==> src/rtl/bcd_serial_adder_ctrl_if.sv <==
// Start/done handshake and operand/result bundle for the serial BCD adder.
// The master requests an operation; the slave returns the result.
interface bcd_serial_adder_ctrl_if #(
    parameter int N_DIGITS = 4
);
    logic                  start;
    logic [4*N_DIGITS-1:0] x;
    logic [4*N_DIGITS-1:0] y;
    logic                  op;
    logic                  busy;
    logic                  done;
    logic [4*N_DIGITS-1:0] z;
    logic                  c_out;
    logic                  err;

    modport master (
        output start, x, y, op,
        input  busy, done, z, c_out, err
    );

    modport slave (
        input  start, x, y, op,
        output busy, done, z, c_out, err
    );
endinterface

==> src/rtl/bcd_serial_adder_ctrl.sv <==
// Digit-serial BCD adder: one shared digit stage, LSD first, registered carry.
// Define BCD_SUB_EN to add nines'-complement subtraction selected by op.
module bcd_serial_adder_ctrl #(
    parameter int N_DIGITS = 4,
    parameter int CNT_W    = 3
) (
    input  logic                    clk,
    input  logic                    rst_b,
    bcd_serial_adder_ctrl_if.slave  io
);
    localparam int W = 4 * N_DIGITS;

    typedef enum logic [1:0] {
        IDLE = 2'd0,
        ADD  = 2'd1,
        DONE = 2'd2
    } state_t;

    state_t           state_q, state_d;
    logic [W-1:0]     x_q, y_q, z_q;
    logic [CNT_W-1:0] cnt_q;
    logic             cy_q;
    logic             c_out_q;
    logic             err_q;
    logic             busy, done;

    logic             start_acc;
    logic             last;
    logic [3:0]       xd, yd, yd_eff, dig;
    logic [4:0]       s;
    logic             cy_nxt;
    logic             c_fin;

`ifdef BCD_SUB_EN
    logic             op_q;
`else
    logic             unused_op;
    assign unused_op = io.op;
`endif

    assign start_acc = (state_q == IDLE) && io.start;
    assign last      = (cnt_q == CNT_W'(N_DIGITS - 1));

    always_ff @(posedge clk or negedge rst_b) begin
        if (!rst_b) state_q <= IDLE;
        else        state_q <= state_d;
    end

    always_comb begin
        state_d = state_q;
        unique case (state_q)
            IDLE:    if (io.start) state_d = ADD;
            ADD:     if (last)     state_d = DONE;
            DONE:    state_d = IDLE;
            default: state_d = IDLE;
        endcase
    end

    always_comb begin
        busy = 1'b0;
        done = 1'b0;
        unique case (state_q)
            ADD:     busy = 1'b1;
            DONE:    done = 1'b1;
            default: ;
        endcase
    end

    // Single-digit stage; invalid digits still get the +6 correction
    always_comb begin
        xd = x_q[3:0];
        yd = y_q[3:0];
`ifdef BCD_SUB_EN
        yd_eff = op_q ? (4'd9 - yd) : yd;
`else
        yd_eff = yd;
`endif
        s = {1'b0, xd} + {1'b0, yd_eff} + {4'b0, cy_q};
        if (s > 5'd9) begin
            dig    = s[3:0] + 4'd6;
            cy_nxt = 1'b1;
        end else begin
            dig    = s[3:0];
            cy_nxt = 1'b0;
        end
`ifdef BCD_SUB_EN
        c_fin = op_q ? ~cy_nxt : cy_nxt;
`else
        c_fin = cy_nxt;
`endif
    end

    always_ff @(posedge clk or negedge rst_b) begin
        if (!rst_b) begin
            x_q     <= '0;
            y_q     <= '0;
            z_q     <= '0;
            cnt_q   <= '0;
            cy_q    <= 1'b0;
            c_out_q <= 1'b0;
            err_q   <= 1'b0;
        end else if (start_acc) begin
            x_q   <= io.x;
            y_q   <= io.y;
            z_q   <= '0;
            cnt_q <= '0;
            err_q <= 1'b0;
`ifdef BCD_SUB_EN
            cy_q  <= io.op;
`else
            cy_q  <= 1'b0;
`endif
        end else if (state_q == ADD) begin
            x_q   <= {4'b0, x_q[W-1:4]};
            y_q   <= {4'b0, y_q[W-1:4]};
            z_q   <= {dig, z_q[W-1:4]};
            cy_q  <= cy_nxt;
            cnt_q <= last ? '0 : cnt_q + 1'b1;
            if (xd > 4'd9 || yd > 4'd9) err_q <= 1'b1;
            if (last) c_out_q <= c_fin;
        end
    end

`ifdef BCD_SUB_EN
    always_ff @(posedge clk or negedge rst_b) begin
        if (!rst_b)         op_q <= 1'b0;
        else if (start_acc) op_q <= io.op;
    end
`endif

    assign io.busy  = busy;
    assign io.done  = done;
    assign io.z     = z_q;
    assign io.c_out = c_out_q;
    assign io.err   = err_q;
endmodule

==> src/flat_wrapper.sv <==
// flat-port wrapper written by rule: the top's interface ports become plain ports
module bcd_serial_adder_ctrl_flat 
#(
    parameter int N_DIGITS = 4,
    parameter int CNT_W    = 3
)
  (clk, rst_b, io_start, io_x, io_y, io_op, io_busy, io_done, io_z, io_c_out, io_err);
  bcd_serial_adder_ctrl_if #(.N_DIGITS(N_DIGITS)) io_i ();
  input  logic clk;
  input  logic rst_b;
  input wire logic [$bits(io_i.start)-1:0] io_start;
  input wire logic [$bits(io_i.x)-1:0] io_x;
  input wire logic [$bits(io_i.y)-1:0] io_y;
  input wire logic [$bits(io_i.op)-1:0] io_op;
  output wire logic [$bits(io_i.busy)-1:0] io_busy;
  output wire logic [$bits(io_i.done)-1:0] io_done;
  output wire logic [$bits(io_i.z)-1:0] io_z;
  output wire logic [$bits(io_i.c_out)-1:0] io_c_out;
  output wire logic [$bits(io_i.err)-1:0] io_err;
  assign io_i.start = io_start;
  assign io_i.x = io_x;
  assign io_i.y = io_y;
  assign io_i.op = io_op;
  assign io_busy = io_i.busy;
  assign io_done = io_i.done;
  assign io_z = io_i.z;
  assign io_c_out = io_i.c_out;
  assign io_err = io_i.err;
  bcd_serial_adder_ctrl #(.N_DIGITS(N_DIGITS), .CNT_W(CNT_W)) u_core (.clk(clk), .rst_b(rst_b), .io(io_i));
endmodule
==> config.mk <==
export PLATFORM = asap7
export DESIGN_NAME = bcd_serial_adder_ctrl_flat
export DESIGN_NICKNAME = d
export VERILOG_FILES = /design/src/rtl/bcd_serial_adder_ctrl_if.sv /design/src/rtl/bcd_serial_adder_ctrl.sv /design/src/flat_wrapper.sv
export SDC_FILE = /design/constraint.sdc
export NUM_CORES = 1
export LEC_CHECK = 0
export BUFFER_PORTS_ARGS = -buffer_cell BUFx4_ASAP7_75t_R
export CAP_MARGIN = 0
export CELL_PAD_IN_SITES_DETAIL_PLACEMENT = 1
export CELL_PAD_IN_SITES_GLOBAL_PLACEMENT = 1
export CORE_AREA = 1 1 9.9 12.3
export CORNER = WC
export DETAILED_ROUTE_END_ITERATION = 8
export DIE_AREA = 0 0 10.9 13.3
export GPL_ROUTABILITY_DRIVEN = 0
export PLACE_DENSITY_LB_ADDON = 0.3
export SLEW_MARGIN = 40
export SYNTH_ARGS = -nofsm -noshare
export SYNTH_HDL_FRONTEND = slang
export SYNTH_SLANG_ARGS = --single-unit
==> constraint.sdc <==
# times in ps, capacitances in fF
create_clock -name clk -period 584 [get_ports clk]
set_input_delay 58.4 -clock clk [delete_from_list [all_inputs] [get_ports clk]]
set_output_delay 58.4 -clock clk [all_outputs]
set_load 5 [all_outputs]
==> run metrics, run 1 <==
dpl cells ~430; Slew HR 0.6294; sequential area share after synthesis 0.5383; CTS tree done; Routed Antenna Nets 0; Die Y 13.30 um; reg2reg start u_core.y_q[0]$_DFFE_PN0P_; num rows 41; WP data arrival roughly 600 ps; Slew @ Worst Pin ~120 ps; Layout Cells excl Fill roughly 440; die area around 140 um2; Final Skew 6.966 ps; Critical Path End Type flip-flop; global route overflow 0; Static Leak ~440 nW; Critical Path End u_core.io.z[15]$_DFFE_PN0P_; WL final between 700 and 800 um; top cell family by delay on the critical path adder cells; Hold WC Path Type primary input to flip-flop; 1st-pass router iterations 4; Worst Setup Path Type flip-flop to flip-flop; diode count 0; post-synthesis cell type count 32; total number of vias 2744; Finished Core Util 0.5034; TNS Setup 0 ps; Comb power frac 0.588; Root Driver BUFx4; final setup violation count 0; reg2reg end u_core.io.z[15]$_DFFE_PN0P_; worst path required time about 650 ps; clock buffer depth 2; PwrDens about 10000 nW/um2; flop-to-flop setup slack between 30 and 40 ps; drt wl/cell around 1.8 um; DP Area 48.19 um2; Min Hold Slack 4.664 ps; sw frac 0.4165; Final Hold Vio Count 0; Clock Pin Slew Worst Setup and Hold Paths around 49 ps; hpwl dp ~570 um; crit-path cells INVx1 > FAx1 > MAJx2 > MAJx2 > FAx1 > BUFx2 > INVx1 > AND3x1 > AO221x1; post-route cell area 49.35 um2; CORE AREA 98.04 um2; crit-path max FO 4; Die Wd around 11 um; synthesis-to-layout area growth 25.14%; Yosys warning total 1; fin nets ~400; share of cells above drive strength 1 0.2730; Max Cap Viol 0; largest net degree at the start of global routing 44; GRT Total Usage 0.06972; Max Fclk approximately 1800 MHz; IO buf count 54; routed vias/inst a little over 6; min Tclk post-route 547.5 ps; initial DRC count 57; later-pin clock latency in the skew report roughly 87 ps; vias in the first global route 2784; final critical-path setup slack between 30 and 40 ps; H-tree depth 2; slowest cell delay on critical path ~110 ps; Startpoint Class flip-flop; internal power 0.2870 mW; Final Power approximately 0.49 mW; first-pass GRT wire length between 1000 and 1500 um; synthesized cell area slightly below 40 um2; pre-CTS WS between 1.5 and 2 ps; num ports 56; Net Switching 0.2051 mW; worst vdd rail ir drop 2527 uV; Post-Synthesis Cells between 200 and 300; syn avg cell area between 0.15 and 0.2 um2; count of pins over their slew limit 0; area occupied by multi-input gates around 13 um2; Filler Cells Inserted between 600 and 700; WP buf/inv 3; sequential power share 0.323; Synth Register Bits 56; Crit path depth 9; FF/Latch Area between 20 and 25 um2; DRC 0; worst r2r path cells 9; CTS sink count 56; cts repair resizes 0; CTS Buf Count 5; outcome complete, no violations; starting density of the core 0.4023; RSZ-0062 raised after global routing false; Critical path origin u_core.y_q[0]$_DFFE_PN0P_; Critical-path top delay cell FAx1; clock share of power 0.090; crit share post-route 0.9375
==> final cells by class <==
cell class                      count  area share
Inverter                           56     0.05081
Multi-Input combinational cell    116      0.2647
Clock inverter                      3    0.005613
Timing Repair Buffer               67      0.1403
Clock buffer                        5     0.01034
Tap cell                           82     0.04845
Sequential cell                    56      0.4301
Tie cell                           56     0.04963
==> repair_timing <==
action / 4_1_cts / 5_1_grt
setup endpoints to repair: 2 / 0
hold buffers: 2 / 0
setup buffers: 3 / 0
hold endpoints to repair: 14 / 0
==> cells in the mapped netlist, drive strengths merged <==
master,n,area share
AO32,33,0.098
AND2,1,0.0037
TIEHI,1,0.0011
AOI21,1,0.0030
OA21,3,0.0078
BUF,29,0.066
OR4,2,0.0052
AND4,2,0.0052
OR2,2,0.0044
XOR2,1,0.0041
AO221,4,0.015
FA,3,0.016
OAI21,2,0.0059
AO21,27,0.060
OR3,4,0.0089
NAND2,5,0.011
MAJ,2,0.0067
OA211,1,0.0030
NOR2,5,0.011
OAI22,2,0.0074
DFFASRHQN,56,0.54
XNOR2,2,0.0081
AO22,8,0.030
AOI211,1,0.0044
AND3,5,0.014
INV,56,0.064
==> worst min-delay path by stage <==
| stage | startpoint | endpoint | cells past startpoint |
|---|---|---|---|
| 2_1_floorplan | rst_b | u_core.cnt_q[0]$_DFFE_PN0P_ | 0 |
| 4_1_cts | io_y[12] | u_core.y_q[12]$_DFFE_PN0P_ | 2 |
| 3_3_place_gp | u_core.io.z[13]$_DFFE_PN0P_ | u_core.io.z[13]$_DFFE_PN0P_ | 1 |
| 6_report | io_y[12] | u_core.y_q[12]$_DFFE_PN0P_ | 2 |
| 3_5_place_dp | rst_b | u_core.cnt_q[0]$_DFFE_PN0P_ | 1 |
| 5_1_grt | io_x[12] | u_core.x_q[12]$_DFFE_PN0P_ | 2 |
==> state kept, by name (all words and copies together), names as in the netlist <==
signal / cells
u_core.state_q: 2
u_core.y_q: 16
u_core.x_q: 16
u_core.io.c_out: 1
u_core.io.err: 1
u_core.cnt_q: 3
u_core.io.z: 16
u_core.cy_q: 1
==> layout by cell type, fill, tap and decap left out, types with 3 or more instances in the layout <==
cell,instances
AND3x1,4
AO21x1,27
AO221x1,4
AO22x2,8
AO32x1,33
BUFx2,9
BUFx4,59
DFFASRHQNx1,56
FAx1,3
INVx1,54
NAND2x1,5
NOR2x1,5
OA21x2,3
OR3x1,4
TIEHIx1,56
==> per-layer routing <==
metal	routed length (um)	global-route usage	up-vias
M5	24	0.01934	0
M6	0	0	0
M2	284	0.1425	1540
M4	64	0.02294	31
M3	423	0.1541	161
M1	-	-	1012
M7	0	0	-
==> cell families (layout without fill, tap and decap cells) <==
group,after synthesis,count (layout),share of synthesized area
other cells,1,56,0.001109
buf+inv,85,131,0.1294
compound gates,82,82,0.2333
flops,56,56,0.5383
xor+xnor,3,3,0.01220
simple gates,26,26,0.06359
fa+ha+maj,5,5,0.02218
==> power by group through the flow <==
stage	sequential [mW]	clock, mW	combinational, mW
2_1_floorplan	0.159	0	0.255
3_3_place_gp	0.161	0	0.280
3_5_place_dp	0.162	0	0.286
4_1_cts	0.159	0.0448	0.291
5_1_grt	0.161	0.0473	0.306
6_report	0.159	0.0441	0.290
(Power assumes the default switching activity.)
==> inputs of run 2 (changes only) <==
Settings changed: CORE_AREA 1 1 9.9 12.3 to 1 1 8.6 14.3, CTS_CLUSTER_DIAMETER from default to 15, CTS_CLUSTER_SIZE from default to 10, DIE_AREA 0 0 10.9 13.3 to 0 0 9.6 15.3.
==> run metrics, run 2 (same netlist as run 1, synthesis figures left out) <==
GRT Total Usage 0.07147; Final Hold Vio Count 0; TNS Setup 0 ps; later-pin clock latency in the skew report ~85 ps; cts repair resizes 0; Final Skew 5.583 ps; starting density of the core 0.4025; worst vdd rail ir drop between 2000 and 2500 uV; final setup violation count 0; post-route cell area between 40 and 50 um2; initial DRC count 83; num rows 48; die area between 100 and 150 um2; crit-path max FO 5; Max Cap Viol 0; hold-critical path endpoint u_core.y_q[12]$_DFFE_PN0P_; H-tree depth 2; 1st-pass router iterations 2; drt wl/cell roughly 1.8 um; pre-CTS WS -2.740 ps; worst hold stages 2; global route overflow 0; total number of vias roughly 2700; crit share post-route 0.9496; Slew @ Worst Pin roughly 170 ps; clock buffer depth 2; DP Area 48.46 um2; CTS tree done; routed vias/inst approximately 6; CTS sink count 56; Worst Setup Path Type flip-flop to flip-flop; crit-path cells INVx1 > FAx1 > MAJx2 > MAJx2 > FAx1 > BUFx2 > INVx1 > AND3x1 > AO221x1; Max Fclk approximately 1800 MHz; WP data arrival 613 ps; Finished Core Util 0.5054; count of pins over their slew limit 0; synthesis-to-layout area growth 25.55%; diode count 0; worst path required time 642 ps; worst r2r path cells 9; outcome complete, no violations; Static Leak roughly 430 nW; reg2reg end u_core.io.z[15]$_DFFE_PN0P_; Die Wd between 9 and 10 um; IO buf count 54; WL final 795 um; Critical-path top delay cell FAx1; Root Driver BUFx4; Slew HR 0.4626; Critical Path End Type flip-flop; min Tclk post-route roughly 550 ps; RSZ-0062 raised after global routing false; hpwl dp between 500 and 600 um; largest net degree at the start of global routing 44; Clock Pin Slew Worst Setup and Hold Paths 43 ps; first-pass GRT wire length between 1000 and 1500 um; Startpoint Class flip-flop; vias in the first global route around 2700; Routed Antenna Nets 0; flop-to-flop setup slack around 29 ps; reg2reg start u_core.y_q[0]$_DFFE_PN0P_; most common cell after layout, fill and taps aside BUFx4; num ports 56; fin nets around 400; CTS Buf Count 5; Hold Startpoint io_y[12]; DRC 0; share of cells above drive strength 1 0.2717; PwrDens around 9800 nW/um2; Hold WC Path Type primary input to flip-flop; CORE AREA a little under 100 um2; slowest cell delay on critical path between 100 and 150 ps; most frequent cells in the layout BUFx4 (59), DFFASRHQNx1 (56), TIEHIx1 (56); final critical-path setup slack about 30 ps; Die Y 15.30 um
run 2: worst max-delay path by stage:
stage / from / end / slack (ps) / depth (start not counted)
after floorplan: u_core.y_q[0]$_DFFE_PN0P_ / u_core.io.z[13]$_DFFE_PN0P_ / 22 / 8
after CTS: u_core.y_q[0]$_DFFE_PN0P_ / u_core.io.z[15]$_DFFE_PN0P_ / 25 / 9
after global routing: u_core.y_q[0]$_DFFE_PN0P_ / u_core.io.z[15]$_DFFE_PN0P_ / 4 / 9
after detailed placement: u_core.y_q[0]$_DFFE_PN0P_ / u_core.io.z[15]$_DFFE_PN0P_ / -3 / 9
final: u_core.y_q[0]$_DFFE_PN0P_ / u_core.io.z[15]$_DFFE_PN0P_ / 29 / 9
after global placement: u_core.y_q[0]$_DFFE_PN0P_ / u_core.io.z[13]$_DFFE_PN0P_ / 17 / 8
run 2: per-layer routing:
metal / track usage / routed length, um / part of all wire
M7: 0 / 0 / 0
M6: 0 / 0 / 0
M5: 0.02465 / 29 / 0.036
M4: 0.02546 / 61 / 0.077
M3: 0.1612 / 449 / 0.56
M2: 0.1346 / 255 / 0.32
run 2: per-stage QoR:
step	instances	hold WS, ps	power [mW]
3_5_place_dp	441	74.17	0.4464
2_1_floorplan	313	30.15	0.4137
4_1_cts	451	7.048	0.4868
3_3_place_gp	439	84.11	0.4397
6_report	453	9.300	0.4854
5_1_grt	453	2.811	0.5077
run 2: final cells by class:
type	count	area, um2
fill	661	48.46
sequential	56	21.23
multi-input combinational	116	13.06
timing repair buffer	67	6.867
tap	96	2.799
inverter	56	2.522
tie	56	2.449
clock buffer	5	0.5103
clock inverter	1	0.07290
run 2: timing repair:
action	CTS	global route
setup endpoints to repair	2	0
setup buffers	2	0
endpoints found under the hold margin	12	0
hold buffers	2	0
run 2: worst max-delay path, delay by kind of cell (launching register included):
kind                       cells  cell delay, ps
and+or+nand+nor                1              35
buffers and inverters          3             103
AOI/OAI and AO/OA              1              36
adders and majority gates      4             259
DFF                            1              94
run 2: report_power, final:
group	switching [mW]	internal, mW	total, mW
Sequential	0.0200	0.139	0.159
Clock	0.0258	0.0128	0.0386
Combinational	0.155	0.133	0.288
Total	0.200	0.284	0.485
==> inputs of run 3 (changes only) <==
Settings changed: CELL_PAD_IN_SITES_DETAIL_PLACEMENT 1 to default, CELL_PAD_IN_SITES_GLOBAL_PLACEMENT 1 to default, MAX_ROUTING_LAYER from default to M5.
==> run metrics, run 3 (same netlist as run 1, synthesis figures left out) <==
outcome complete, no violations; PwrDens 9854 nW/um2; GRT Total Usage 0.08655; CTS Buf Count 5; slowest cell delay on critical path between 100 and 150 ps; H-tree depth 2; hpwl dp ~530 um; diode count 0; Routed Antenna Nets 0; Critical-path top delay cell FAx1; Die Y about 15 um; Hold WC Path Type primary input to flip-flop; Root Driver BUFx4; later-pin clock latency in the skew report approximately 85 ps; die area between 100 and 150 um2; worst path required time ~640 ps; total number of vias ~2800; clock buffer depth 2; worst hold stages 2; initial DRC count between 80 and 90; Final Skew roughly 5.7 ps; WP data arrival a little over 600 ps; final setup violation count 0; count of pins over their slew limit 0; area occupied by multi-input gates roughly 13 um2; worst vdd rail ir drop 2313 uV; WL final between 700 and 800 um; crit share post-route 0.9690; CTS tree done; num ports 56; vias in the first global route around 2600; Die Wd around 9.6 um; routed vias/inst 6.035; Slew @ Worst Pin 172.4 ps; Slew HR 0.4612; Clock Pin Slew Worst Setup and Hold Paths approximately 44 ps; Critical Path End Type flip-flop; TNS Setup 0 ps; Final Hold Vio Count 0; Max Cap Viol 0; largest net degree at the start of global routing 44; min Tclk post-route about 570 ps; IO buf count between 50 and 60; Startpoint Class flip-flop; FF/Latch Area around 21 um2; 1st-pass router iterations 4; crit-path max FO 6; first-pass GRT wire length about 1200 um; share of cells above drive strength 1 0.2778; Final Power approximately 0.49 mW; Static Leak about 440 nW; final critical-path setup slack approximately 18 ps; Filler Cells Inserted between 500 and 600; Max Fclk ~1800 MHz; CORE AREA between 90 and 100 um2; DRC 0; most frequent cells in the layout BUFx4 (59), DFFASRHQNx1 (56), TIEHIx1 (56); crit-path cells INVx1 > FAx1 > MAJx2 > MAJx2 > FAx1 > OR3x1 > OA211x2 > OAI22x1; most common cell after layout, fill and taps aside BUFx4; worst r2r path cells 8; num rows 48; global route overflow 0; Worst Setup Path Type flip-flop to flip-flop; CTS sink count 56; drt wl/cell 1.667 um; fin nets around 400; starting density of the core 0.4025; synthesis-to-layout area growth 26.14%; pre-CTS WS approximately 8.5 ps
-- run 3: cell count changes in the layout (fill, tap and decap cells not counted), sizes merged --
cell / before / now
BUF: 72 / 75
-- run 3: critical path, delay by kind of cell, from the launching register on --
family / cells / cell delay, ps
buf+inv: 1 / 31
flops: 1 / 92
compound gates: 2 / 80
simple gates: 1 / 55
fa+ha+maj: 4 / 276
-- run 3: stage by stage --
step	area (um2)	hold WS, ps	utilization	cells
after floorplan	41.84	30.15	-	313
after global placement	47.87	83.86	0.4885	438
after detailed placement	48.36	78.47	0.4936	440
after CTS	49.34	5.004	0.5036	451
after global routing	49.75	2.347	0.5077	456
final	49.75	8.405	0.5077	456
-- run 3: repair_timing --
action / in CTS / in global routing
endpoints found under the hold margin: 17 / 0
gates resized for setup: 0 / 1
setup buffers: 0 / 3
hold buffers: 3 / 0
setup endpoints to repair: 0 / 2
-- run 3: where the power goes --
group / switching, mW / internal [mW]
Combinational: 0.154 / 0.134
Sequential: 0.0206 / 0.139
Clock: 0.0267 / 0.0157
-- run 3: final cells by class --
class | instances | area share
Tap cell | 96 | 0.05627
Timing Repair Buffer | 68 | 0.1392
Tie cell | 56 | 0.04924
Clock inverter | 1 | 0.002052
Inverter | 56 | 0.05070
Clock buffer | 7 | 0.01319
Sequential cell | 56 | 0.4267
Multi-Input combinational cell | 116 | 0.2626
-- run 3: per-layer routing --
layer | global-route usage | part of all wire | up-vias | wire (um)
M1 | - | - | 1014 | -
M2 | 0.1361 | 0.34 | 1543 | 262
M3 | 0.1410 | 0.53 | 163 | 402
M4 | 0.01860 | 0.076 | 32 | 58
M5 | 0.02752 | 0.047 | 0 | 36
M6 | - | 0 | 0 | 0
M7 | - | 0 | - | 0
-- run 3: worst paths after layout --
| check | startpoint | to | slack [ps] |
|---|---|---|---|
| max | u_core.cy_q$_DFFE_PN0P_ | u_core.io.z[13]$_DFFE_PN0P_ | 18 |
| min | io_x[14] | u_core.x_q[14]$_DFFE_PN0P_ | 8 |
| max reg2reg | u_core.cy_q$_DFFE_PN0P_ | u_core.io.z[13]$_DFFE_PN0P_ | 18 |
| min reg2reg | u_core.io.z[12]$_DFFE_PN0P_ | u_core.io.z[12]$_DFFE_PN0P_ | 83 |
| max in group asynchronous | rst_b | u_core.io.z[1]$_DFFE_PN0P_ | 459 |
| min in group asynchronous | rst_b | u_core.io.err$_DFFE_PN0P_ | 21 |
